This design was run with a modified .lib file in place of the original IHP SG13G2 PDK's. Gate delays, capacitances and power were changed (see the excerpt below), so these are not the results of the original IHP SG13G2. The PDK's .lef, .gds and wire RC files are unchanged.

[src/rtl/reg_file_scan_pkg.sv]
// Shared definitions for the register file and its debug readback scanner.
// Holds datapath size defaults and the scan FSM state encoding.
// No logic; imported by reg_scan_ctrl and reg_file_scan.
package reg_file_scan_pkg;

    localparam int WIDTH_DEF = 32;
    localparam int DEPTH_DEF = 32;

    typedef logic [1:0] scan_state_t;

    localparam scan_state_t IDLE    = 2'd0;
    localparam scan_state_t LOAD    = 2'd1;
    localparam scan_state_t PRESENT = 2'd2;
    localparam scan_state_t DONE    = 2'd3;

endpackage

[src/rtl/reg_scan_ctrl.sv]
// Walks every register index and streams a snapshot of each on valid/ready.
// Latency: first element valid 2 edges after scan_start; 2 cycles per element.
// Backpressure: holds scan_idx/scan_data stable while scan_valid && !scan_ready.
module reg_scan_ctrl
    import reg_file_scan_pkg::*;
#(
    parameter int WIDTH = WIDTH_DEF,
    parameter int DEPTH = DEPTH_DEF,
    parameter int AW    = $clog2(DEPTH)
) (
    input  logic             clk,
    input  logic             rst,
    input  logic             scan_start,
    input  logic             scan_ready,
    input  logic [WIDTH-1:0] rd_data,
    output logic             scan_valid,
    output logic [AW-1:0]    scan_idx,
    output logic [WIDTH-1:0] scan_data,
    output logic             scan_busy,
    output logic             scan_done
);

    scan_state_t state;
    scan_state_t state_nxt;
    logic        last_idx;

    assign last_idx = (scan_idx == AW'(DEPTH - 1));

    always_ff @(posedge clk or posedge rst) begin
        if (rst) begin
            state <= IDLE;
        end else begin
            state <= state_nxt;
        end
    end

    // scan_valid is always high in PRESENT, so scan_ready alone marks acceptance.
    always_comb begin
        state_nxt = state;
        case (state)
            IDLE:    if (scan_start) state_nxt = LOAD;
            LOAD:    state_nxt = PRESENT;
            PRESENT: if (scan_ready) state_nxt = last_idx ? DONE : LOAD;
            DONE:    state_nxt = IDLE;
            default: state_nxt = IDLE;
        endcase
    end

    always_comb begin
        scan_done = (state == DONE);
    end

    always_ff @(posedge clk or posedge rst) begin
        if (rst) begin
            scan_idx   <= '0;
            scan_data  <= '0;
            scan_valid <= 1'b0;
            scan_busy  <= 1'b0;
        end else begin
            case (state)
                IDLE: begin
                    if (scan_start) begin
                        scan_idx  <= '0;
                        scan_busy <= 1'b1;
                    end
                end
                LOAD: begin
                    scan_data  <= rd_data;
                    scan_valid <= 1'b1;
                end
                PRESENT: begin
                    // Index stops at DEPTH-1 rather than wrapping.
                    if (scan_ready) begin
                        scan_valid <= 1'b0;
                        if (!last_idx) scan_idx <= scan_idx + AW'(1);
                    end
                end
                DONE: begin
                    scan_busy <= 1'b0;
                end
                default: begin
                    scan_busy <= 1'b0;
                end
            endcase
        end
    end

endmodule

[src/rtl/reg_file_scan.sv]
// CPU register file: one write port, two combinational read ports, plus debug scan.
// Latency: reads are combinational, writes land on the edge; scan as in reg_scan_ctrl.
// Backpressure: none on the CPU ports; the scan stream stalls on scan_ready.
module reg_file_scan
    import reg_file_scan_pkg::*;
#(
    parameter int WIDTH = WIDTH_DEF,
    parameter int DEPTH = DEPTH_DEF,
    parameter int AW    = $clog2(DEPTH)
) (
    input  logic             clk,
    input  logic             rst,
    input  logic             RegWrite,
    input  logic [AW-1:0]    Wt_addr,
    input  logic [WIDTH-1:0] Wt_data,
    input  logic [AW-1:0]    R_addr_A,
    input  logic [AW-1:0]    R_addr_B,
    output logic [WIDTH-1:0] rdata_A,
    output logic [WIDTH-1:0] rdata_B,
    input  logic             scan_start,
    input  logic             scan_ready,
    output logic             scan_valid,
    output logic [AW-1:0]    scan_idx,
    output logic [WIDTH-1:0] scan_data,
    output logic             scan_busy,
    output logic             scan_done
);

    logic [WIDTH-1:0] regs [DEPTH];
    logic [WIDTH-1:0] scan_rd;

    // Register 0 is never written, so it stays at its reset value of zero.
    always_ff @(posedge clk or posedge rst) begin
        if (rst) begin
            for (int i = 0; i < DEPTH; i++) regs[i] <= '0;
        end else if (RegWrite && (Wt_addr != '0)) begin
            regs[Wt_addr] <= Wt_data;
        end
    end

    assign rdata_A = regs[R_addr_A];
    assign rdata_B = regs[R_addr_B];
    assign scan_rd = regs[scan_idx];

    reg_scan_ctrl #(
        .WIDTH(WIDTH),
        .DEPTH(DEPTH),
        .AW   (AW)
    ) u_scan (
        .clk       (clk),
        .rst       (rst),
        .scan_start(scan_start),
        .scan_ready(scan_ready),
        .rd_data   (scan_rd),
        .scan_valid(scan_valid),
        .scan_idx  (scan_idx),
        .scan_data (scan_data),
        .scan_busy (scan_busy),
        .scan_done (scan_done)
    );

endmodule

[config.mk]
export PLATFORM = ihp-sg13g2
export DESIGN_NAME = reg_file_scan
export DESIGN_NICKNAME = d
export VERILOG_FILES = /design/src/rtl/reg_file_scan_pkg.sv /design/src/rtl/reg_scan_ctrl.sv /design/src/rtl/reg_file_scan.sv
export SDC_FILE = /design/constraint.sdc
export NUM_CORES = 2
export LEC_CHECK = 0
export BUFFER_PORTS_ARGS = -buffer_cell sg13g2_buf_2
export CORE_MARGIN = 17
export CORE_UTILIZATION = 35
export DETAILED_ROUTE_END_ITERATION = 6
export LIB_FILES = /design/modified/sg13g2_stdcell_typ_1p20V_25C.lib
export PLACE_DENSITY = 0.5
export SLEW_MARGIN = 10
export SYNTH_ARGS = -nofsm -noshare
export SYNTH_HDL_FRONTEND = slang
export SYNTH_SLANG_ARGS = --single-unit
[constraint.sdc]
create_clock -name clk -period 28.3 [get_ports clk]
set_clock_uncertainty 0.05 [all_clocks]
set_input_delay 5.66 -clock clk [delete_from_list [all_inputs] [get_ports clk]]
set_output_delay 5.66 -clock clk [all_outputs]
set_load 0.01 [all_outputs]
[ihp-sg13g2_excerpts/config.mk]
# From ihp-sg13g2/config.mk (excerpt)
# The design's config.mk overrides what is set with ?=.
export DONT_USE_CELLS += \
sg13g2_lgcp_1 \
sg13g2_sighold \
sg13g2_slgcp_1 \
sg13g2_dfrbp_2
export MIN_ROUTING_LAYER    ?= Metal2
export MAX_ROUTING_LAYER    ?= Metal5
[ihp-sg13g2_excerpts/tech.lef]
# From ihp-sg13g2/lef/sg13g2_tech.lef (excerpt)
LAYER Metal2
  TYPE ROUTING ;
  DIRECTION VERTICAL ;
  PITCH 0.48 ;
  WIDTH 0.20 ;
END Metal2
LAYER Metal3
  TYPE ROUTING ;
  DIRECTION HORIZONTAL ;
  PITCH 0.42 ;
  WIDTH 0.20 ;
END Metal3
LAYER Metal4
  TYPE ROUTING ;
  DIRECTION VERTICAL ;
  PITCH 0.48 ;
  WIDTH 0.20 ;
END Metal4
LAYER Metal5
  TYPE ROUTING ;
  DIRECTION HORIZONTAL ;
  PITCH 0.42 ;
  WIDTH 0.20 ;
END Metal5
# From ihp-sg13g2/lef/sg13g2_stdcell.lef (excerpt)
SITE CoreSite
  CLASS CORE ;
  SIZE 0.48 BY 3.78 ;
END CoreSite
[ihp-sg13g2_excerpts/setRC.tcl]
# From ihp-sg13g2/setRC.tcl (excerpt)
# kohm/um and pF/um, for estimates until the routed wires are extracted.
set_layer_rc -layer Metal2 -resistance 2.53519E-03 -capacitance 1.69121E-04
set_layer_rc -layer Metal3 -resistance 1.54329E-03 -capacitance 1.82832E-04
set_layer_rc -layer Metal4 -resistance 6.31424E-04 -capacitance 1.66454E-04
set_layer_rc -layer Metal5 -resistance 6.84051E-04 -capacitance 8.57431E-05
set_wire_rc -signal -resistance 2.07259E-03 -capacitance 1.73072E-04
set_wire_rc -clock -resistance 2.48603E-03 -capacitance 1.44812E-04
[ihp-sg13g2_excerpts/modified/cells.lib]
/* modified .lib (not the original values) */
/* An excerpt, not the whole library; the values are the modified ones that the flow read. It holds,
   for a selection of cell families, the type with the most total area after synthesis. It also
   covers part of the worst setup path after synthesis. Some of that path's arcs have their delay
   table, with only the index points near the path's slews and loads. Further tables are examples,
   with their first few index points only. Everything else is left out. */
/* /design/modified/sg13g2_stdcell_typ_1p20V_25C.lib (modified) */
library (sg13g2_stdcell_typ_1p20V_25C) {
  delay_model : table_lookup;
  capacitive_load_unit (1,pf);
  leakage_power_unit : "1pW";
  time_unit : "1ns";
  voltage_unit : "1V";
  input_threshold_pct_fall : 50;
  input_threshold_pct_rise : 50;
  nom_voltage : 1.2;
  output_threshold_pct_fall : 50;
  output_threshold_pct_rise : 50;
  slew_lower_threshold_pct_fall : 20;
  slew_lower_threshold_pct_rise : 20;
  slew_upper_threshold_pct_fall : 80;
  slew_upper_threshold_pct_rise : 80;
  power_lut_template (POWER_7x7ds1) {
    variable_1 : input_transition_time;
    variable_2 : total_output_net_capacitance;
  }
  lu_table_template (TIMING_DELAY_7x7ds1) {
    variable_1 : input_net_transition;
    variable_2 : total_output_net_capacitance;
  }
  power_lut_template (passive_POWER_7x1ds1) {
    variable_1 : input_transition_time;
  }
  cell (sg13g2_a22oi_1) {
    area : 10.8486;
    cell_leakage_power : 247.18;
    pin (Y) {
      direction : "output";
      function : "!((A1*A2)+(B1*B2))";
      timing () {
        related_pin : "A1";
        timing_sense : negative_unate;
        timing_type : combinational;
        cell_rise (TIMING_DELAY_7x7ds1) {
          index_1 ("0.0186, 0.0966");
          index_2 ("0.001, 0.0234, 0.039");
          values ( \
            "0.048127, 0.165139, 0.245409", \
            "0.0730049, 0.194782, 0.275384" \
          );
        }
      }
    }
    pin (A1) {
      direction : "input";
      capacitance : 0.00422091;
    }
    pin (A2) {
      direction : "input";
      capacitance : 0.00421014;
    }
    pin (B1) {
      direction : "input";
      capacitance : 0.0041315;
    }
    pin (B2) {
      direction : "input";
      capacitance : 0.00410093;
    }
  }
  cell (sg13g2_and4_1) {
    area : 14.5152;
    cell_leakage_power : 387.368;
    pin (X) {
      direction : "output";
      function : "(A*B*C*D)";
      timing () {
        related_pin : "A";
        timing_sense : positive_unate;
        timing_type : combinational;
        cell_rise (TIMING_DELAY_7x7ds1) {
          index_1 ("0.0186, 0.0966, 0.174");
          index_2 ("0.001, 0.0234");
          values ( \
            "0.141091, 0.243846", \
            "0.178386, 0.281992", \
            "0.208847, 0.31359" \
          );
        }
      }
    }
    pin (A) {
      direction : "input";
      capacitance : 0.00255935;
    }
    pin (B) {
      direction : "input";
      capacitance : 0.00269545;
    }
    pin (C) {
      direction : "input";
      capacitance : 0.00269049;
    }
    pin (D) {
      direction : "input";
      capacitance : 0.00269908;
    }
  }
  cell (sg13g2_buf_16) {
    area : 45.36;
    pin (X) {
      direction : "output";
      function : "A";
      timing () {
        related_pin : "A";
        timing_sense : positive_unate;
        timing_type : combinational;
        cell_rise (TIMING_DELAY_7x7ds1) {
          index_1 ("0.0186, 0.0966, 0.174");
          index_2 ("0.001, 0.3744");
          values ( \
            "0.0565293, 0.131241", \
            "0.0945461, 0.170464", \
            "0.119206, 0.19716" \
          );
        }
      }
    }
    pin (A) {
      direction : "input";
      capacitance : 0.0240404;
    }
  }
  cell (sg13g2_buf_4) {
    area : 14.5152;
    pin (X) {
      direction : "output";
      function : "A";
      timing () {
        related_pin : "A";
        timing_sense : positive_unate;
        timing_type : combinational;
        cell_rise (TIMING_DELAY_7x7ds1) {
          index_1 ("0.0186, 0.0966");
          index_2 ("0.0936, 0.156");
          values ( \
            "0.147937, 0.192399", \
            "0.191248, 0.235478" \
          );
        }
      }
    }
    pin (A) {
      direction : "input";
      capacitance : 0.00522003;
    }
  }
  cell (sg13g2_buf_8) {
    area : 23.5872;
    cell_leakage_power : 1385.38;
    pin (X) {
      direction : "output";
      function : "A";
      internal_power () {
        related_pin : "A";
        rise_power (POWER_7x7ds1) {
          index_1 ("0.0186, 0.0966");
          index_2 ("0.001, 0.1872");
          values ( \
            "0.0262033, 0.0292001", \
            "0.0256871, 0.0277608" \
          );
        }
      }
    }
    pin (A) {
      direction : "input";
      capacitance : 0.0120777;
    }
  }
  cell (sg13g2_dfrbpq_1) {
    area : 48.9888;
    cell_leakage_power : 1010.82;
    pin (Q) {
      direction : "output";
      function : "IQ";
      timing () {
        related_pin : "CLK";
        timing_sense : non_unate;
        timing_type : rising_edge;
        cell_rise (TIMING_DELAY_7x7ds1) {
          index_1 ("0.0186, 0.0966, 0.174");
          index_2 ("0.001, 0.0234, 0.039");
          values ( \
            "0.186011, 0.263652, 0.315198", \
            "0.230721, 0.309045, 0.360729", \
            "0.261267, 0.339448, 0.391118" \
          );
        }
      }
    }
    pin (CLK) {
      direction : "input";
      capacitance : 0.00279738;
      internal_power () {
        rise_power (passive_POWER_7x1ds1) {
          index_1 ("0.0186, 0.0966");
          values ( \
            "0.00961072, 0.00927463" \
          );
        }
      }
    }
    pin (D) {
      direction : "input";
      capacitance : 0.00143382;
    }
    pin (RESET_B) {
      direction : "input";
      capacitance : 0.00513753;
    }
    ff (IQ,IQN) {
      clear : "RESET_B'";
      clocked_on : "CLK";
      next_state : "D";
    }
  }
  cell (sg13g2_inv_1) {
    area : 5.4432;
    cell_leakage_power : 144.277;
    pin (Y) {
      direction : "output";
      function : "!(A)";
      timing () {
        related_pin : "A";
        timing_sense : negative_unate;
        timing_type : combinational;
        cell_rise (TIMING_DELAY_7x7ds1) {
          index_1 ("0.0186, 0.0966");
          index_2 ("0.001, 0.0234, 0.039");
          values ( \
            "0.0197421, 0.081501, 0.123012", \
            "0.0382401, 0.122284, 0.165448" \
          );
        }
      }
    }
    pin (A) {
      direction : "input";
      capacitance : 0.0040431;
    }
  }
  cell (sg13g2_mux2_1) {
    area : 18.144;
    pin (X) {
      direction : "output";
      function : "(!S*A0)+(S*A1)";
      timing () {
        related_pin : "A0";
        timing_sense : positive_unate;
        timing_type : combinational;
        cell_fall (TIMING_DELAY_7x7ds1) {
          index_1 ("0.0186, 0.0966, 0.174");
          index_2 ("0.001, 0.0234");
          values ( \
            "0.135088, 0.238546", \
            "0.179008, 0.283983", \
            "0.212282, 0.320409" \
          );
        }
      }
    }
    pin (A0) {
      direction : "input";
      capacitance : 0.00383716;
    }
    pin (A1) {
      direction : "input";
      capacitance : 0.00398076;
    }
    pin (S) {
      direction : "input";
      capacitance : 0.00696943;
    }
  }
  cell (sg13g2_mux4_1) {
    area : 38.1024;
    cell_leakage_power : 720.711;
    pin (X) {
      direction : "output";
      function : "(A0*(!S0*!S1))+(A1*(S0*!S1))+(A2*(!S0*S1))+(A3*(S0*S1))";
      timing () {
        related_pin : "A1";
        timing_sense : positive_unate;
        timing_type : combinational;
        cell_fall (TIMING_DELAY_7x7ds1) {
          index_1 ("0.0186, 0.0966, 0.174");
          index_2 ("0.001, 0.0234, 0.039");
          values ( \
            "0.22488, 0.335438, 0.389894", \
            "0.267347, 0.377998, 0.433045", \
            "0.301202, 0.412666, 0.46755" \
          );
        }
      }
      internal_power () {
        related_pin : "S1";
        rise_power (POWER_7x7ds1) {
          index_1 ("0.0186, 0.0966");
          index_2 ("0.001, 0.0234");
          values ( \
            "0.00684155, 0.00711682", \
            "0.00711148, 0.00744489" \
          );
        }
      }
    }
    pin (A0) {
      direction : "input";
      capacitance : 0.00383971;
    }
    pin (A1) {
      direction : "input";
      capacitance : 0.00380844;
    }
    pin (A2) {
      direction : "input";
      capacitance : 0.00383785;
    }
    pin (A3) {
      direction : "input";
      capacitance : 0.00392308;
    }
    pin (S0) {
      direction : "input";
      capacitance : 0.0113833;
    }
    pin (S1) {
      direction : "input";
      capacitance : 0.00692491;
    }
  }
  cell (sg13g2_nand2_1) {
    area : 7.2576;
    cell_leakage_power : 160.054;
    pin (Y) {
      direction : "output";
      function : "!(A*B)";
      timing () {
        related_pin : "A";
        timing_sense : negative_unate;
        timing_type : combinational;
        cell_rise (TIMING_DELAY_7x7ds1) {
          index_1 ("0.0186, 0.0966");
          index_2 ("0.001, 0.0234");
          values ( \
            "0.0283975, 0.108575", \
            "0.054632, 0.161891" \
          );
        }
      }
    }
    pin (A) {
      direction : "input";
      capacitance : 0.00392486;
    }
    pin (B) {
      direction : "input";
      capacitance : 0.00405024;
    }
  }
  cell (sg13g2_nor2_1) {
    area : 7.2576;
    cell_leakage_power : 133.507;
    pin (Y) {
      direction : "output";
      function : "!(A+B)";
      timing () {
        related_pin : "A";
        timing_sense : negative_unate;
        timing_type : combinational;
        cell_rise (TIMING_DELAY_7x7ds1) {
          index_1 ("0.0186, 0.0966");
          index_2 ("0.001, 0.0234");
          values ( \
            "0.04027, 0.166", \
            "0.0629862, 0.195878" \
          );
        }
      }
    }
    pin (A) {
      direction : "input";
      capacitance : 0.00316231;
    }
    pin (B) {
      direction : "input";
      capacitance : 0.00303582;
    }
  }
  cell (sg13g2_o21ai_1) {
    area : 9.072;
    cell_leakage_power : 211.489;
    pin (Y) {
      direction : "output";
      function : "!((A1+A2)*B1)";
      timing () {
        related_pin : "A1";
        timing_sense : negative_unate;
        timing_type : combinational;
        cell_rise (TIMING_DELAY_7x7ds1) {
          index_1 ("0.0186, 0.0966");
          index_2 ("0.001, 0.0234");
          values ( \
            "0.0949149, 0.31755", \
            "0.135395, 0.363565" \
          );
        }
      }
    }
    pin (A1) {
      direction : "input";
      capacitance : 0.00350641;
    }
    pin (A2) {
      direction : "input";
      capacitance : 0.00347422;
    }
    pin (B1) {
      direction : "input";
      capacitance : 0.00333802;
    }
  }
  cell (sg13g2_or2_1) {
    area : 9.072;
    cell_leakage_power : 188.428;
    pin (X) {
      direction : "output";
      function : "(A+B)";
      timing () {
        related_pin : "A";
        timing_sense : positive_unate;
        timing_type : combinational;
        cell_rise (TIMING_DELAY_7x7ds1) {
          index_1 ("0.0186, 0.0966");
          index_2 ("0.001, 0.0234");
          values ( \
            "0.0721494, 0.156596", \
            "0.119719, 0.204836" \
          );
        }
      }
    }
    pin (A) {
      direction : "input";
      capacitance : 0.00281437;
    }
    pin (B) {
      direction : "input";
      capacitance : 0.00261872;
    }
  }
  cell (sg13g2_xnor2_1) {
    area : 14.5152;
    cell_leakage_power : 539.505;
    pin (Y) {
      direction : "output";
      function : "!(A^B)";
      timing () {
        related_pin : "A";
        timing_sense : non_unate;
        timing_type : combinational;
        cell_rise (TIMING_DELAY_7x7ds1) {
          index_1 ("0.0186, 0.0966");
          index_2 ("0.001, 0.0234, 0.039");
          values ( \
            "0.0756106, 0.259117, 0.384122", \
            "0.113894, 0.30383, 0.429342" \
          );
        }
      }
    }
    pin (A) {
      direction : "input";
      capacitance : 0.00770185;
    }
    pin (B) {
      direction : "input";
      capacitance : 0.00697098;
    }
  }
}
# results with the modified .lib
# Word-level counts from Yosys, hierarchy flattened
# Cells that the tools add are included.
# totals
register_bits,1065
wordCells,89
# op_classes
add_sub_neg,1
order_cmp,5
eq_ne,7
n_mux,24
bitwise,4
n_reduce_logical,11
# ops
cell,n
bitwise mux 1024 bit,1
binary-select mux 32 bit (select 5 bit),3
2-to-1 mux 32 bit,7
demux 32 bit (select 5 bit),1
greater-or-equal comparator 6 bit (second input constant),4
NOT 5 -> 6 bit,4
2-to-1 mux 5 bit,3
one-hot mux 5 bit (2 select lines),1
one-hot mux 2 bit (4 select lines),1
less-than comparator 6 x 1 -> 1 bit (second input constant),1
2-to-1 mux 2 bit,3
!= test 2 bit (second input constant),3
AND reduction 2 bit,3
nonzero test 2 bit,3
adder 5 x 1 -> 5 bit (second input constant),1
== test 5 bit (second input constant),1
nonzero test 5 bit,1
== test 2 bit (second input constant),2
one-hot mux 1 bit (2 select lines),2
AND reduction 4 bit,1
== test 2 x 1 -> 1 bit (second input constant),1
logical AND 1 bit,2
zero test 2 bit,1
2-to-1 mux 1 bit,2

# Depth between registers and ports, before layout
# logic_depth
ltp_word,6
ltp_mapped,10

# Cells and area by module
# Synthesis repeated with hierarchy kept, for this count alone.
# unflattened
hier_cells,4633
hier_area_um2,118994.0
# by_module_without_submodules
module,instances,cells_per_inst,area_each_um2,seq_area_each_um2
reg_file_scan,1,4510,115971.2,48596.9
reg_scan_ctrl,1,123,3022.8,2008.5

# Least setup slack after synthesis
# No wires, ideal clock.
# synth_timing
path_type,input to output
start,in R_addr_B[1]
end,out rdata_B[10]
arrival_time_ns,6.836
required_ns,22.590
path_slack_ns,15.754
stages,6
path_buffers,3
path_cell_list,buf_8 -> buf_16 -> buf_4 -> mux4_1 -> mux4_1 -> mux2_1
# synth_between
elab_chain_len,4
# synth_lines
element,line_no,rtl
from (decl),reg_file_scan.sv:17,"input logic [AW-1:0] R_addr_B,"
NOT 5 -> 6 bit (not written as such),reg_file_scan.sv:42,assign rdata_B = regs[R_addr_B];
binary-select mux 32 bit (select 5 bit),reg_file_scan.sv:42,
2-to-1 mux 32 bit (not written as such) (2 in series),reg_file_scan.sv:42,
to (decl),reg_file_scan.sv:19,"output logic [WIDTH-1:0] rdata_B,"
# No other way between the ends. The select of a mux whose other input is x is not followed.

# Final worst setup path
# layout_timing
start,in R_addr_B[1]
end,out rdata_B[1]
# The elaborated chain is that of the path after synthesis.

# Use of the excerpt's cells after synthesis
# synth_cells_by_type
lib_cell,n,total_area_um2
dfrbpq_1,1033,50605.4
mux4_1,761,28995.9
mux2_1,1201,21790.9
buf_8,153,3608.8
buf_4,144,2090.2
a22oi_1,119,1291.0
o21ai_1,76,689.5
buf_16,12,544.3
nand2_1,75,544.3
nor2_1,57,413.7
inv_1,62,337.5
xnor2_1,4,58.1
or2_1,3,27.2
and4_1,1,14.5
types not in the excerpt (21),541,5143.8
total,4242,116155.2

# Worst setup path after synthesis, arc by arc
# No wires, ideal clock.
# synth_launch
path_type,input to output
port_arrival_ns,5.6600
# synth_arcs
lib_cell,arc,edge_in_out,in_slew_ns,output_load_pF,cell_delay_ns
buf_8,A -> X,rise -> rise,0.0000,0.0530,0.0678
buf_16,A -> X,rise -> rise,0.0392,0.1168,0.0898
buf_4,A -> X,rise -> rise,0.0438,0.1357,0.1919
mux4_1,S0 -> X,rise -> fall,0.1505,0.0038,0.3641
mux4_1,A1 -> X,fall -> fall,0.0585,0.0038,0.2603
mux2_1,A0 -> X,fall -> fall,0.0634,0.0100,0.2022
# synth_path_end
arrival_time_ns,6.8362
required_ns,22.5900
path_slack_ns,15.7538

# results with the modified .lib
==> impl_metrics.csv <==
group,metric,value,unit
synth,netlist_top_cells_count,"1201 x mux2_1, 1033 x dfrbpq_1, 761 x mux4_1, 153 x buf_8, 144 x buf_4",
worst_setup_path,arrival,9.56,ns
layout,final-instance-count-excl-fill,4835,
pwr,p_per_area,38.30,nW/um^2
layout,nets,4884,
routing,dr_wl_metal3,154300,um
clock_tree,cts-root-buf,"buf_16",
placement,port_buffers,155,
layout,multiInputGateArea,57000,sq um
worst_setup_path,reg2reg_to,"u_scan.scan_data[12]",
pwr,netSwitchingPower,1.364,mW
worst_setup_path,cp_max_fo,8,
floorplanning,die_w,610.1,um
sta,setup_tns,0,ns
worst_setup_path,critPathLaunchType,"primary input",
layout,regArea,50610,sq um
global_route,grt_max_degree,17,
worst_setup_path,crit_path_end_kind,"output port",
routing,drc_errors,0,
sta,fin_crit,15.27,ns
routing,wl_per_cell,67.95,um
synth,synthMuxAreaShare,0.4372,
flow_run,drv_cap,0,
synth,syn_inst,4242,
pwr,peakVddDrop,1.223,mV
layout,syn2layout_area_growth,6.290,%
clock_tree,clk_pin_slew_worst_paths,0.03,ns
worst_setup_path,r2r_cells,11,
pwr,p_int,3.343,mW
placement,dp_hpwl,243400,um
layout,post-route-util,0.3759,
synth,yosysSeqAreaShare,0.4357,
worst_setup_path,cp.required,22.59,ns
routing,ant_nets,0,
routing,vias_per_cell,8.595,
clock_tree,cts_num_sinks,1033,
pwr,clock_power_share,0.263,
synth,synth_compound_area_frac,0.02806,
pwr,pwr-share-seq,0.489,
synth,ys_seq_elements,1033,
worst_setup_path,crit_chain,"buf_2 > buf_1 > buf_1 > buf_1 > buf_1 > buf_1 > buf_1 > buf_1 > mux4_1 > mux4_1 > mux2_1 > buf_2",
clock_tree,numCtsBuffers,179,
synth,synth_cell_types,35,
sta,period_share,0.5395,
routing,drt_wl_total,328500,um
pwr,p_sw_frac,0.2885,
floorplanning,dieArea,372200,sq um
sta,setup_viol,0,
worst_setup_path,critPathLaunch,"R_addr_B[1]",
sta,slew-limit-headroom,0.2991,
sta,drv_fanout,1,
clock_tree,clk_latency,0.51,ns
run_status,status,"finished, violations left",
clock_tree,cts_tree,"built",
sta,hold_violations,0,
sta,rsz0062_at_grt,"no",
worst_setup_path,crit_path_frequent_cell,"buf_1",
worst_setup_path,cp.depth,12,
sta,maxSlewViolCount,0,
layout,final_layout_size_suffix_gt1_frac,0.07323,
synth,yosys.area_share.simple,0.02491,
floorplanning,fp-row-count,151,
worst_setup_path,slowest_delay,0.45,ns
synth,synth_comb_area_leader,"multiplexers",
global_route,grt.total_usage,0.1107,
synth,post-synth-top-count-cell,"mux2_1",
floorplanning,coreArea,328500,sq um
worst_hold_path,worstHoldPathType,"flop to flop",
global_route,grt_pass1_vias,44380,
floorplanning,dieHeight,610.1,um
layout,nFillCells,19320,
global_route,grt_antenna_before_repair,5,
worst_setup_path,worst-path-buf-inv,9,
worst_setup_path,reg2reg_slack,23.66,ns
synth,syn-cell-area,116200,sq um
routing,drt-initial-drc-count,2583,
worst_setup_path,r2r-start,"u_scan.scan_idx[0]",
run_status,failed_checks,"max-fanout violations",
routing,wl_metal2,165400,um
synth,syn-num-nets,4294,
synth,synth_top_area_cell,"dfrbpq_1",
synth,syn_area_per_cell,27.38,sq um
worst_setup_path,endpoint,"rdata_B[1]",
clock_tree,cts_max_path_buffers,4,
worst_setup_path,crit_type,"primary input to output port",
clock_tree,cts_setup_buffers,0,
clock_tree,htreeDepth,5,
placement,gp_congestion,0.4737,
pwr,power.leakage,20920,nW
placement,placed_cells,4651,
routing,wl_metal4,8735,um
sta,worst_pin_slew,1.757,ns
global_route,grt_overflow_total,0,
routing,dr.pass1.iters,5,
floorplanning,start_util,0.3536,
clock_tree,ctsHoldBuffers,0,
synth,yosys_warnings,1,
floorplanning,n_tap_cell,0,
synth,dominantRegCellSynth,"dfrbpq_1",
sta,fmax,65.50,MHz
global_route,grt_pass1_wl,449100,um
floorplanning,ioPinCount,156,
synth,synthXorXnorAreaFrac,0.0004999,
pwr,pwr-share-comb,0.247,
clock_tree,cts_resized,0,
routing,vias,41560,
synth,synth.top_cell.area_share,0.4357,
worst_setup_path,critPathSlowestCell,"buf_1",
worst_setup_path,crit_family,"buffers and inverters",
synth,yosys-top-cells-area,"dfrbpq_1 44%, mux4_1 25%, mux2_1 19%",
==> metal layers <==
layer   track usage  part of all wire  vias up
Metal5            0           0.00021        -
Metal4     0.003958             0.027       12
Metal3       0.1890              0.47      897
Metal2       0.2556              0.50    21220
Metal1            -                 -    19430
==> kinds of logic after synthesis <==
family                    Yosys count
muxes                            1962
AOI/OAI and AO/OA                 299
xor gates and xnor gates            4
and+or+nand+nor                   327
buffers and inverters             617
DFF                              1033
==> placed cells by master, fill, tap and decap left out <==
cell type	instances
or4_1	1
a221oi_1	59
nor2b_2	4
buf_2	156
a21oi_1	41
nor4_1	8
buf_1	804
nor2b_1	28
mux2_1	1201
a21o_1	4
a22oi_1	119
nand4_1	17
nor4_2	1
inv_2	3
nor3_1	18
nand3_1	50
nand2b_1	39
inv_1	62
or2_1	3
dfrbpq_1	1033
nand2_1	75
mux4_1	761
nand2_2	4
or3_1	2
nand3b_1	16
antennanp	1
and2_1	1
nor2_1	57
buf_16	181
and4_1	1
nand2b_2	2
o21ai_1	76
inv_4	3
xnor2_1	4
==> through the flow <==
| stage | total power, mW | cell area, sq um | setup WS (ns) | hold WS (ns) |
|---|---|---|---|---|
| final | 4.728 | 123500 | 13.03 | 0.3016 |
| after global routing | 4.869 | 123500 | 12.82 | 0.3162 |
| after CTS | 4.709 | 123500 | 13.00 | 0.3074 |
| after detailed placement | 3.489 | 115200 | 13.00 | 0.2972 |
| after global placement | 3.494 | 115200 | 13.06 | 0.2960 |
| after floorplan | 3.298 | 116200 | 5.070 | 0.3023 |
==> final cells by class <==
| cell class | instances | share of cell area |
|---|---|---|
| multi-input cells | 2592 | 0.4617 |
| flip-flops and latches | 1033 | 0.4099 |
| clock buffers | 182 | 0.06656 |
| repair buffers | 959 | 0.05866 |
| inverters | 67 | 0.003086 |
| clock inverters | 1 | 0.00008817 |
| diodes | 1 | 0.00004409 |
==> how the worst min path moves through the flow <==
| stage | slack (ns) | startpoint | depth (start not counted) | endpoint |
|---|---|---|---|---|
| final | 0.30 | u_scan.scan_busy | 1 | u_scan.scan_busy |
| after global routing | 0.32 | u_scan.scan_busy | 1 | u_scan.scan_busy |
| after CTS | 0.31 | u_scan.scan_busy | 1 | u_scan.scan_busy |
| after detailed placement | 0.30 | u_scan.scan_busy | 1 | u_scan.scan_busy |
| after global placement | 0.30 | u_scan.scan_busy | 1 | u_scan.scan_busy |
| after floorplan | 0.30 | u_scan.scan_busy | 1 | u_scan.scan_busy |
==> power by group through the flow <==
stage / clock (mW) / sequential (mW) / combinational, mW
6_report: 1.25 / 2.31 / 1.17
5_1_grt: 1.28 / 2.34 / 1.24
4_1_cts: 1.23 / 2.31 / 1.17
3_5_place_dp: 0 / 2.32 / 1.17
3_3_place_gp: 0 / 2.32 / 1.17
2_1_floorplan: 0 / 2.35 / 0.947
==> worst reg2reg max path: stages, from the launching register on <==
cell	delay, ns
dfrbpq_1	0.51
buf_1	0.32
buf_1	0.35
buf_1	0.38
buf_1	0.52
buf_1	0.48
buf_1	0.40
buf_1	0.39
mux4_1	0.47
a22oi_1	0.10
nand4_1	0.31
mux2_1	0.25
==> state kept, by name, indices dropped and copies added, names as in the netlist <==
name               cells
u_scan.scan_valid      1
u_scan.scan_busy       1
u_scan.scan_idx        5
regs                 992
u_scan.scan_data      32
u_scan.state           2
No activity file was read; power rests on OpenSTA's default activity.
